[src/rtl/pipeline_stall_ctrl.sv]
// Central pipeline stall/flush control: merges load-use and branch hazards with
// mul/div sequencing and data-memory wait states into prioritised stage controls.
module pipeline_stall_ctrl #(
  parameter int unsigned MD_TIMEOUT = 64,
  parameter int unsigned CNT_W      = 32
) (
  input  logic             clk,
  input  logic             rst,
  input  logic             lw_stall_i,
  input  logic             pcsrc_e_i,
  input  logic             md_op_e_i,
  input  logic             md_done_i,
  output logic             md_start_o,
  input  logic             mem_req_m_i,
  input  logic             mem_ready_i,
  output logic             stall_f_o,
  output logic             stall_d_o,
  output logic             stall_e_o,
  output logic             stall_m_o,
  output logic             flush_d_o,
  output logic             flush_e_o,
  output logic             flush_m_o,
  output logic             flush_w_o,
  output logic             md_timeout_o,
  output logic [CNT_W-1:0] stall_cycles_o
);

  localparam int unsigned RUN_W = (MD_TIMEOUT > 2) ? $clog2(MD_TIMEOUT) : 1;

  typedef enum logic [1:0] {
    MD_IDLE = 2'd0,
    MD_RUN  = 2'd1,
    MD_DONE = 2'd2
  } md_state_t;

  md_state_t        r_state;
  logic [RUN_W-1:0] r_run_cnt;
  logic             r_md_timeout;
  logic [CNT_W-1:0] r_stall_cycles;

  logic w_mem_wait;
  logic w_md_busy;
  logic w_run_last;
  logic w_md_start;

  assign w_mem_wait = mem_req_m_i & ~mem_ready_i;
  assign w_md_busy  = ((r_state == MD_IDLE) & md_op_e_i) | (r_state == MD_RUN) |
                      ((r_state == MD_DONE) & w_mem_wait);
  assign w_run_last = (r_run_cnt == RUN_W'(MD_TIMEOUT - 1));
  assign w_md_start = (r_state == MD_IDLE) & md_op_e_i & ~w_mem_wait;

  // Mul/div sequencing; a watchdog expiry completes the op and latches a sticky flag.
  always_ff @(posedge clk or negedge rst) begin
    if (!rst) begin
      r_state      <= MD_IDLE;
      r_run_cnt    <= '0;
      r_md_timeout <= 1'b0;
    end else begin
      case (r_state)
        MD_IDLE: begin
          if (w_md_start) begin
            r_state   <= MD_RUN;
            r_run_cnt <= '0;
          end
        end
        MD_RUN: begin
          r_run_cnt <= r_run_cnt + RUN_W'(1);
          if (md_done_i) begin
            r_state <= MD_DONE;
          end else if (w_run_last) begin
            r_md_timeout <= 1'b1;
            r_state      <= MD_DONE;
          end
        end
        MD_DONE: begin
          if (!w_mem_wait) r_state <= MD_IDLE;
        end
        default: r_state <= MD_IDLE;
      endcase
    end
  end

  // Fetch-stall performance counter, wraps naturally.
  always_ff @(posedge clk or negedge rst) begin
    if (!rst) begin
      r_stall_cycles <= '0;
    end else if (stall_f_o) begin
      r_stall_cycles <= r_stall_cycles + CNT_W'(1);
    end
  end

  // Prioritised stage controls: memory wait freezes everything up to Memory.
  always_comb begin
    stall_f_o  = 1'b0;
    stall_d_o  = 1'b0;
    stall_e_o  = 1'b0;
    stall_m_o  = 1'b0;
    flush_d_o  = 1'b0;
    flush_e_o  = 1'b0;
    flush_m_o  = 1'b0;
    flush_w_o  = 1'b0;
    md_start_o = w_md_start;
    if (w_mem_wait) begin
      stall_f_o = 1'b1;
      stall_d_o = 1'b1;
      stall_e_o = 1'b1;
      stall_m_o = 1'b1;
      flush_w_o = 1'b1;
    end else if (w_md_busy) begin
      stall_f_o = 1'b1;
      stall_d_o = 1'b1;
      stall_e_o = 1'b1;
      flush_m_o = 1'b1;
    end else if (pcsrc_e_i) begin
      flush_d_o = 1'b1;
      flush_e_o = 1'b1;
    end else if (lw_stall_i) begin
      stall_f_o = 1'b1;
      stall_d_o = 1'b1;
      flush_e_o = 1'b1;
    end
  end

  assign md_timeout_o   = r_md_timeout;
  assign stall_cycles_o = r_stall_cycles;

endmodule
[config.mk]
export PLATFORM = ihp-sg13g2
export DESIGN_NAME = pipeline_stall_ctrl
export DESIGN_NICKNAME = d
export VERILOG_FILES = /design/src/rtl/pipeline_stall_ctrl.sv
export SDC_FILE = /design/constraint.sdc
export NUM_CORES = 1
export LEC_CHECK = 0
export ABC_CLOCK_PERIOD_IN_PS = 1600
export CAP_MARGIN = 20
export CORE_MARGIN = 24
export CORE_UTILIZATION = 30
export DETAILED_ROUTE_END_ITERATION = 7
export DONT_BUFFER_PORTS = 1
export PLACE_DENSITY_LB_ADDON = 0.25
export SLEW_MARGIN = 0
export SYNTH_ARGS = -nofsm -noshare
export SYNTH_HDL_FRONTEND = slang
export SYNTH_SLANG_ARGS = --single-unit
[constraint.sdc]
create_clock -name clk -period 1.6 [get_ports clk]
set_clock_uncertainty 0.15 [all_clocks]
set_input_delay 0.16 -clock clk [delete_from_list [all_inputs] [get_ports clk]]
set_output_delay 0.16 -clock clk [all_outputs]
set_load 0.005 [all_outputs]
# ---- Word-level counts from Yosys, hierarchy flattened
# Cells that the tools add are included.
dict set report totals {
  ff_bits 41
  in_bits 8
  out_inout_bits 42
  word_cells 47
}
dict set report op_classes {
  addsub 2
  eq_ne 6
  muxes 21
  bitwise 9
  reduce_logical 5
}
# cell count
set ops {}
lappend ops {{$add 32x1->32 const B} 1}
lappend ops {{$mux 1} 14}
lappend ops {{$pmux 6 s2} 1}
lappend ops {{$mux 2} 4}
lappend ops {{$add 6x1->6 const B} 1}
lappend ops {{$eq 6x6->1 const B} 1}
lappend ops {{$mux 6} 1}
lappend ops {{$pmux 2 s3} 1}
lappend ops {{$reduce_and 3->1} 2}
lappend ops {{$and 1x1->1} 4}
lappend ops {{$ne 2x2->1 const B} 2}
lappend ops {{$ne 3x3->1 const B} 1}
lappend ops {{$not 1->1} 3}
lappend ops {{$eq 2x1->1 const B} 1}
lappend ops {{$eq 2x2->1 const B} 1}
lappend ops {{$logic_not 2->1} 1}
lappend ops {{$or 1x1->1} 2}
lappend ops {{$reduce_and 2->1} 1}
lappend ops {{$reduce_bool 2->1} 1}

# ---- Depth between registers and ports, before layout
# Gate-level depths: netlist of run 1.
dict set report logic_depth {
  word_depth 6
  ltp_mapped 6
  mapped_depth_nobuf 5
}

# ---- Worst setup path before layout of run 1
# Ideal clock, no wire load.
dict set report synth_timing {
  path_type {register -> register}
  start {register r_stall_cycles[4] (netlist: stall_cycles_o[4])}
  end {register r_stall_cycles[19] (netlist: stall_cycles_o[19])}
  setup_time_ns 0.123
  arrival_ns 1.063
  t_required_ns 1.327
  slack_ns 0.264
  path_stages_with_launch 6
  n_path_buf 0
  period_less_slack_ns 1.336
  path_cell_list {dfrbpq_1 nand3_1 or4_1 nor3_2 nand4_1 xnor2_1}
}
dict set report synth_via {
  elab_chain_cells 1
}
# item line_no
set synth_lines {}
lappend synth_lines {{from (decl)} 39} ;# logic [CNT_W-1:0] r_stall_cycles;
lappend synth_lines {{from (signal assigned)} 88} ;# r_stall_cycles <= r_stall_cycles + CNT_W'(1);
lappend synth_lines {{$add 32x1->32} 88}
# Every way passes these cells.
# A chain may end at the register's enable or synchronous reset.

# ---- Worst setup path after layout of run 1
dict set report layout_timing {
  start {register r_stall_cycles[10] (netlist: stall_cycles_o[10])}
  end {register r_stall_cycles[24] (netlist: stall_cycles_o[24])}
}
# The elaborated chain is that of the path after synthesis.

==> impl_metrics.py, run 1 <==
metrics = {
    "run_status": {
        "status": "finished with violations",
        "violations": "fanout limit",
    },
    "worst_setup_path": {
        "critical_path_class": "flip-flop to flip-flop",
        "cp-end-kind": "flip-flop",
        "cp-start-kind": "flip-flop",
        "path_delay_family": "simple AND/OR/NAND/NOR gates",
        "critPathMaxStageDelay_ps": 250,
        "crit_path_frequent_cell": "nand4_1",
        "required_ps": 1560,
        "cpMaxStageDelayCell": "or4_1",
        "cp.arrival_ps": 1430,
        "crit_buf_inv": 2,
        "path_cells": "nand4_1, buf_2, or4_1, nor3_2, buf_1, nand4_1, xnor2_1",
        "worstPathMaxFanout": 5,
    },
    "clock_tree": {
        "h-tree-depth": 3,
        "clockBufferDepth": 2,
        "clk_pin_slew_worst_paths_ps": 40,
        "clkLatencyLatePin_ps": 230,
        "cts_tree": "built",
        "cts_sinks": 41,
        "clockRootBuffer": "buf_4",
        "tritoncts.num_buffers": 9,
    },
    "synth": {
        "ys_types": 28,
        "synthTopCellsByArea": "dfrbpq_1 60%, xnor2_1 12%, xor2_1 3.4%",
        "ys_ff_latch": 41,
        "synth_nets": 175,
        "syn_avg_cell_area_sq_um": 20.2,
        "synth.most_common_cell": "dfrbpq_1",
        "yosys.area.top_type": "dfrbpq_1",
        "synth_ff_type": "dfrbpq_1",
        "ys_seq_area_frac": 0.595,
        "synth_top_area_frac": 0.595,
        "syn-cell-area_sq_um": 3370,
        "syn_inst": 167,
        "yosys_warnings": 1,
        "synthTopCellsByCount": "41 x dfrbpq_1, 28 x xnor2_1, 14 x nand2_1, 11 x nand3_1",
    },
    "floorplan": {
        "die_area_sq_um": 23700,
        "rows": 27,
        "initial_core_util": 0.313,
        "dieWidth_um": 154,
        "num_tap_cells": 0,
        "fp.dieH_um": 154,
        "ios": 50,
        "coreArea_sq_um": 10800,
    },
    "place": {
        "hpwlAfterDp_mm": 4.69,
        "place_ws_ps": 78.2,
        "dp_cells": 181,
        "gp_congestion": 0.539,
        "port_buffers": 0,
        "dpl_cell_area_sq_um": 3470,
    },
    "timing": {
        "period_needed_ps": 1470,
        "worst_slack_ps": 130,
        "rsz0062_at_grt": "yes",
        "worst_pin_slew_ps": 278,
        "setup-violations-final": 0,
        "relSlewSlack": 0.889,
        "slew_violations": 0,
        "drv_fanout": 1,
        "period_share": 0.919,
        "fmax_mhz": 680,
        "hold_violations": 0,
    },
    "grt": {
        "grt_util_metal3": 0.0600,
        "grt_max_degree": 42,
        "metal4_usage": 0,
        "grt_use_metal2": 0.0914,
        "grt-ovfl-total": 0,
        "busiest_layer": "Metal2",
        "track_usage": 0.0370,
        "grt_pass1_vias": 1306,
        "grt_pass1_wl_mm": 9.32,
        "antenna_found_initial": 0,
    },
    "job": {
        "drv_cap": 0,
    },
    "finish": {
        "area_growth_pct": 12.0,
        "finalInstanceArea_sq_um": 3780,
        "antenna_cells": 0,
        "layout.core_utilization": 0.351,
        "final_layout_size_suffix_gt1_frac": 0.0971,
        "final_cells": 206,
        "nFillCells": 705,
        "layout.nets": 209,
    },
    "route": {
        "drc_errors": 0,
        "routed_wl_mm": 6.02,
        "avgRoutedWirePerCell_um": 29.2,
        "via_per_inst": 5.91,
        "drt_iter0_drc": 58,
        "drtAntennaViolNets": 0,
        "vias": 1217,
        "dr.pass1.iters": 4,
    },
    "power": {
        "power_leakage_uw": 0.449,
        "powerDensity_nw_per_um2": 629,
        "ir_drop_v": 0.00370,
    },
    "hold_path": {
        "hp-class": "input pin to flip-flop",
    },
}
[metal layers]
| metal | wire, um | part of all wire |
|---|---|---|
| Metal2 | 3200 | 0.53 |
| Metal3 | 2790 | 0.46 |
| Metal4 | 25 | 0.0042 |
| Metal5 | 0 | 0 |
[flip-flops by register name (all words and copies together) (netlist names)]
name,flops
r_run_cnt,6
md_timeout_o,1
stall_cycles_o,32
r_state,2
[worst reg2reg max path: stages (launching register included)]
cell	delay, ps
dfrbpq_2	210
nand4_1	90
buf_2	110
or4_1	250
nor3_2	150
buf_1	150
nand4_1	150
xnor2_1	110
[final timing paths]
path / start / end / slack (ps) / cells after the start
worst max register to register: stall_cycles_o[10]$_DFFE_PN0P_ / stall_cycles_o[24]$_DFFE_PN0P_ / 130 / 7
min in group asynchronous: rst / stall_cycles_o[17]$_DFFE_PN0P_ / 440 / 2
worst max-delay path: stall_cycles_o[10]$_DFFE_PN0P_ / stall_cycles_o[24]$_DFFE_PN0P_ / 130 / 7
max in group asynchronous: rst / stall_cycles_o[27]$_DFFE_PN0P_ / 830 / 2
worst min-delay path: lw_stall_i / stall_cycles_o[0]$_DFFE_PN0P_ / 70 / 3
worst min register to register: stall_cycles_o[31]$_DFFE_PN0P_ / stall_cycles_o[31]$_DFFE_PN0P_ / 160 / 1
[power by group]
part	switching (uW)	internal (uW)
sequential	99.2	1580
combinational	133	116
clock	234	219
total	466	1910
[cells in the final DEF, fill, tap and decap left out, types with 2 or more instances in the layout]
cell type      Yosys  layout
nor3_2             1       2
inv_1             10      17
buf_2              1       3
dfrbpq_1          41      40
and2_1             4       4
dlygate4sd3_1      0       2
nand4_1            9       9
buf_1              2      20
nor2b_1            4       4
xnor2_1           28      28
o21ai_1            2       2
nor4_2             3       3
xor2_1             8       8
nand3_1           11      11
nand2_1           14      14
nand2b_1           3       3
nor2_1            10      10
and4_1             2       2
or2_1              3       3
buf_4              0       9
[through the flow]
stage          TNS (ps)  hold slack (ps)  power, uW
6_report              0             68.8       2380
3_5_place_dp          0              144       1930
4_1_cts               0             -106       2380
3_3_place_gp          0              148       1910
5_1_grt           -1.02             69.3       2490
2_1_floorplan         0              107       1840
[layout make-up]
type                            instances  area, sq um  share of cell area
Sequential cell                        41         2010               0.532
Inverter                               10         54.4              0.0144
Clock buffer                            9          131              0.0346
Multi-Input combinational cell        113         1290               0.342
Timing Repair Buffer                   26          250              0.0663
Clock inverter                          7         38.1              0.0101
[repair_timing]
item | CTS | global route
setup endpoints to repair | 0 | 7
hold buffers | 1 | 2
setup buffers | 0 | 6
resized for setup | 0 | 3
hold endpoints to repair | 44 | 41
[logic make-up after synthesis]
logic type / after synthesis / synth area share
buf+inv: 13 / 0.0231
xor+xnor: 36 / 0.155
mux: 1 / 0.00538
compound gates: 6 / 0.0194
simple gates: 70 / 0.202
flops: 41 / 0.595
Note: power is estimated with default switching activity, not from simulation.
==> inputs of run 2 (changes only) <==
Settings changed: CORE_MARGIN 24 to not set, RECOVER_POWER set to 25.
==> run 2 against run 1 <==
The run still ends with fanout limit unresolved. Worst setup slack better by 4.9 ps. Sequential cell count stayed put. Sequential power about the same. Critical endpoint is now stall_cycles_o[28]$_DFFE_PN0P_. Utilization decreased by 0.59 points.
==> impl_metrics.py, run 2 (synthesis results as in run 1) <==
metrics = {
    "run_status": {
        "status": "finished with violations",
        "violations": "fanout limit",
    },
    "worst_setup_path": {
        "r2r_start": "stall_cycles_o[14]$_DFFE_PN0P_",
        "required_ps": 1560,
        "critical_path_class": "flip-flop to flip-flop",
        "r2r_end": "stall_cycles_o[28]$_DFFE_PN0P_",
        "cp.arrival_ps": 1430,
        "crit_start": "stall_cycles_o[14]$_DFFE_PN0P_",
        "cp-start-kind": "flip-flop",
        "critPathMaxStageDelay_ps": 280,
        "path_cells": "nand4_1, or4_1, nor4_2, buf_2, nand3_1, xnor2_1",
        "cp-end-kind": "flip-flop",
        "cpMaxStageDelayCell": "or4_1",
        "r2r_cells": 6,
        "endpoint": "stall_cycles_o[28]$_DFFE_PN0P_",
        "reg2reg_slack_ps": 130,
        "worstPathMaxFanout": 4,
    },
    "timing": {
        "period_share": 0.916,
        "worst_slack_ps": 134,
        "fmax_mhz": 682,
        "period_needed_ps": 1470,
        "drv_fanout": 1,
        "fin_setup_tns_ps": 0,
        "setup-violations-final": 0,
        "fin_hold_ws_ps": 66.5,
        "worst_pin_slew_ps": 583,
        "hold_violations": 0,
        "rsz0062_at_grt": "no",
        "slew_violations": 0,
        "relSlewSlack": 0.768,
    },
    "power": {
        "ir_drop_v": 0.00740,
        "power_leakage_uw": 0.454,
        "powerDensity_nw_per_um2": 640,
    },
    "clock_tree": {
        "clk_pin_slew_worst_paths_ps": 50,
        "clkLatencyLatePin_ps": 230,
        "cts_tree": "built",
        "clockRootBuffer": "buf_4",
        "tritoncts.num_buffers": 9,
        "clockBufferDepth": 2,
        "cts_sinks": 41,
        "h-tree-depth": 3,
    },
    "route": {
        "via_per_inst": 6.19,
        "drc_errors": 0,
        "routed_wl_mm": 5.99,
        "topRoutingLayerUsed": "Metal4",
        "dr_wl_metal3_mm": 2.60,
        "drtAntennaViolNets": 0,
        "vias": 1263,
        "wl_metal2_mm": 3.36,
        "avgRoutedWirePerCell_um": 29.4,
        "metal4WireLength_um": 20,
        "dr.pass1.iters": 3,
        "drt_iter0_drc": 78,
    },
    "finish": {
        "final_layout_size_suffix_gt1_frac": 0.0833,
        "layout.nets": 207,
        "multi_input_area_sq_um": 1280,
        "nFillCells": 697,
        "area_growth_pct": 10.1,
        "antenna_cells": 0,
        "finalInstanceArea_sq_um": 3710,
        "final_common_cell": "dfrbpq_1",
        "regArea_sq_um": 2010,
        "layout_common_cells": "41 x dfrbpq_1, 28 x xnor2_1, 18 x buf_1",
        "largest_reg_flops": 32,
    },
    "hold_path": {
        "hp-class": "input pin to flip-flop",
    },
    "grt": {
        "antenna_found_initial": 0,
        "grt_pass1_vias": 1302,
        "grt_max_degree": 42,
        "track_usage": 0.0441,
        "grt-ovfl-total": 0,
        "grt_pass1_wl_mm": 9.42,
    },
    "floorplan": {
        "rows": 27,
        "ios": 50,
        "num_tap_cells": 0,
        "die_area_sq_um": 19900,
        "dieWidth_um": 141,
        "fp.dieH_um": 141,
        "coreArea_sq_um": 10800,
        "initial_core_util": 0.313,
    },
    "place": {
        "dpl_cell_area_sq_um": 3470,
        "gp_congestion": 0.485,
        "hpwlAfterDp_mm": 4.53,
        "port_buffers": 0,
        "place_ws_ps": 63.2,
    },
    "job": {
        "drv_cap": 0,
    },
}
run 2: worst max-delay path, delay by kind of cell (launching register included):
family                 cells  cell delay [ps]
XOR/XNOR                   1              110
flip-flops                 1              220
buffers and inverters      1              150
AND/OR/NAND/NOR            4              730
run 2: timing repair:
item / 4_1_cts / 5_1_grt
hold buffers: 1 / 2
setup buffers: 0 / 4
gates resized for setup: 0 / 1
endpoints found under the setup margin: 0 / 6
endpoints found under the hold margin: 43 / 41
run 2: per-stage QoR:
step	util	power [uW]	cells
floorplan	-	1840	167
CTS	0.340	2380	198
global route	0.345	2490	204
finish	0.345	2380	204
global placement	0.322	1910	181
detailed placement	0.322	1920	181
run 2: worst min-delay path by stage:
stage                          start                              to  slack [ps]  cells past startpoint
after floorplan                  rst        md_timeout_o$_DFFE_PN0P_         110                      0
after global placement           rst  stall_cycles_o[25]$_DFFE_PN0P_         140                      0
after detailed placement         rst        r_run_cnt[2]$_DFFE_PN0P_         130                      0
after CTS                        rst        r_run_cnt[2]$_DFFE_PN0P_        -120                      0
after global routing      lw_stall_i   stall_cycles_o[0]$_DFFE_PN0P_          50                      3
final                     lw_stall_i   stall_cycles_o[0]$_DFFE_PN0P_          70                      3
run 2: layout make-up:
class | count | share of cell area
Clock inverter | 7 | 0.0103
Inverter | 10 | 0.0147
Sequential cell | 41 | 0.541
Clock buffer | 9 | 0.0352
Multi-Input combinational cell | 113 | 0.345
Timing Repair Buffer | 24 | 0.0537
run 2: per-layer routing:
| metal | track usage | up-vias |
|---|---|---|
| Metal5 | 0 | - |
| Metal4 | 0 | 0 |
| Metal3 | 0.0641 | 4 |
| Metal2 | 0.119 | 599 |
| Metal1 | - | 660 |
run 2: power breakdown:
part           total (uW)  switching (uW)  internal (uW)
combinational         242             132            110
sequential           1670            98.5           1580
clock                 459             239            220
total                2380             469           1910
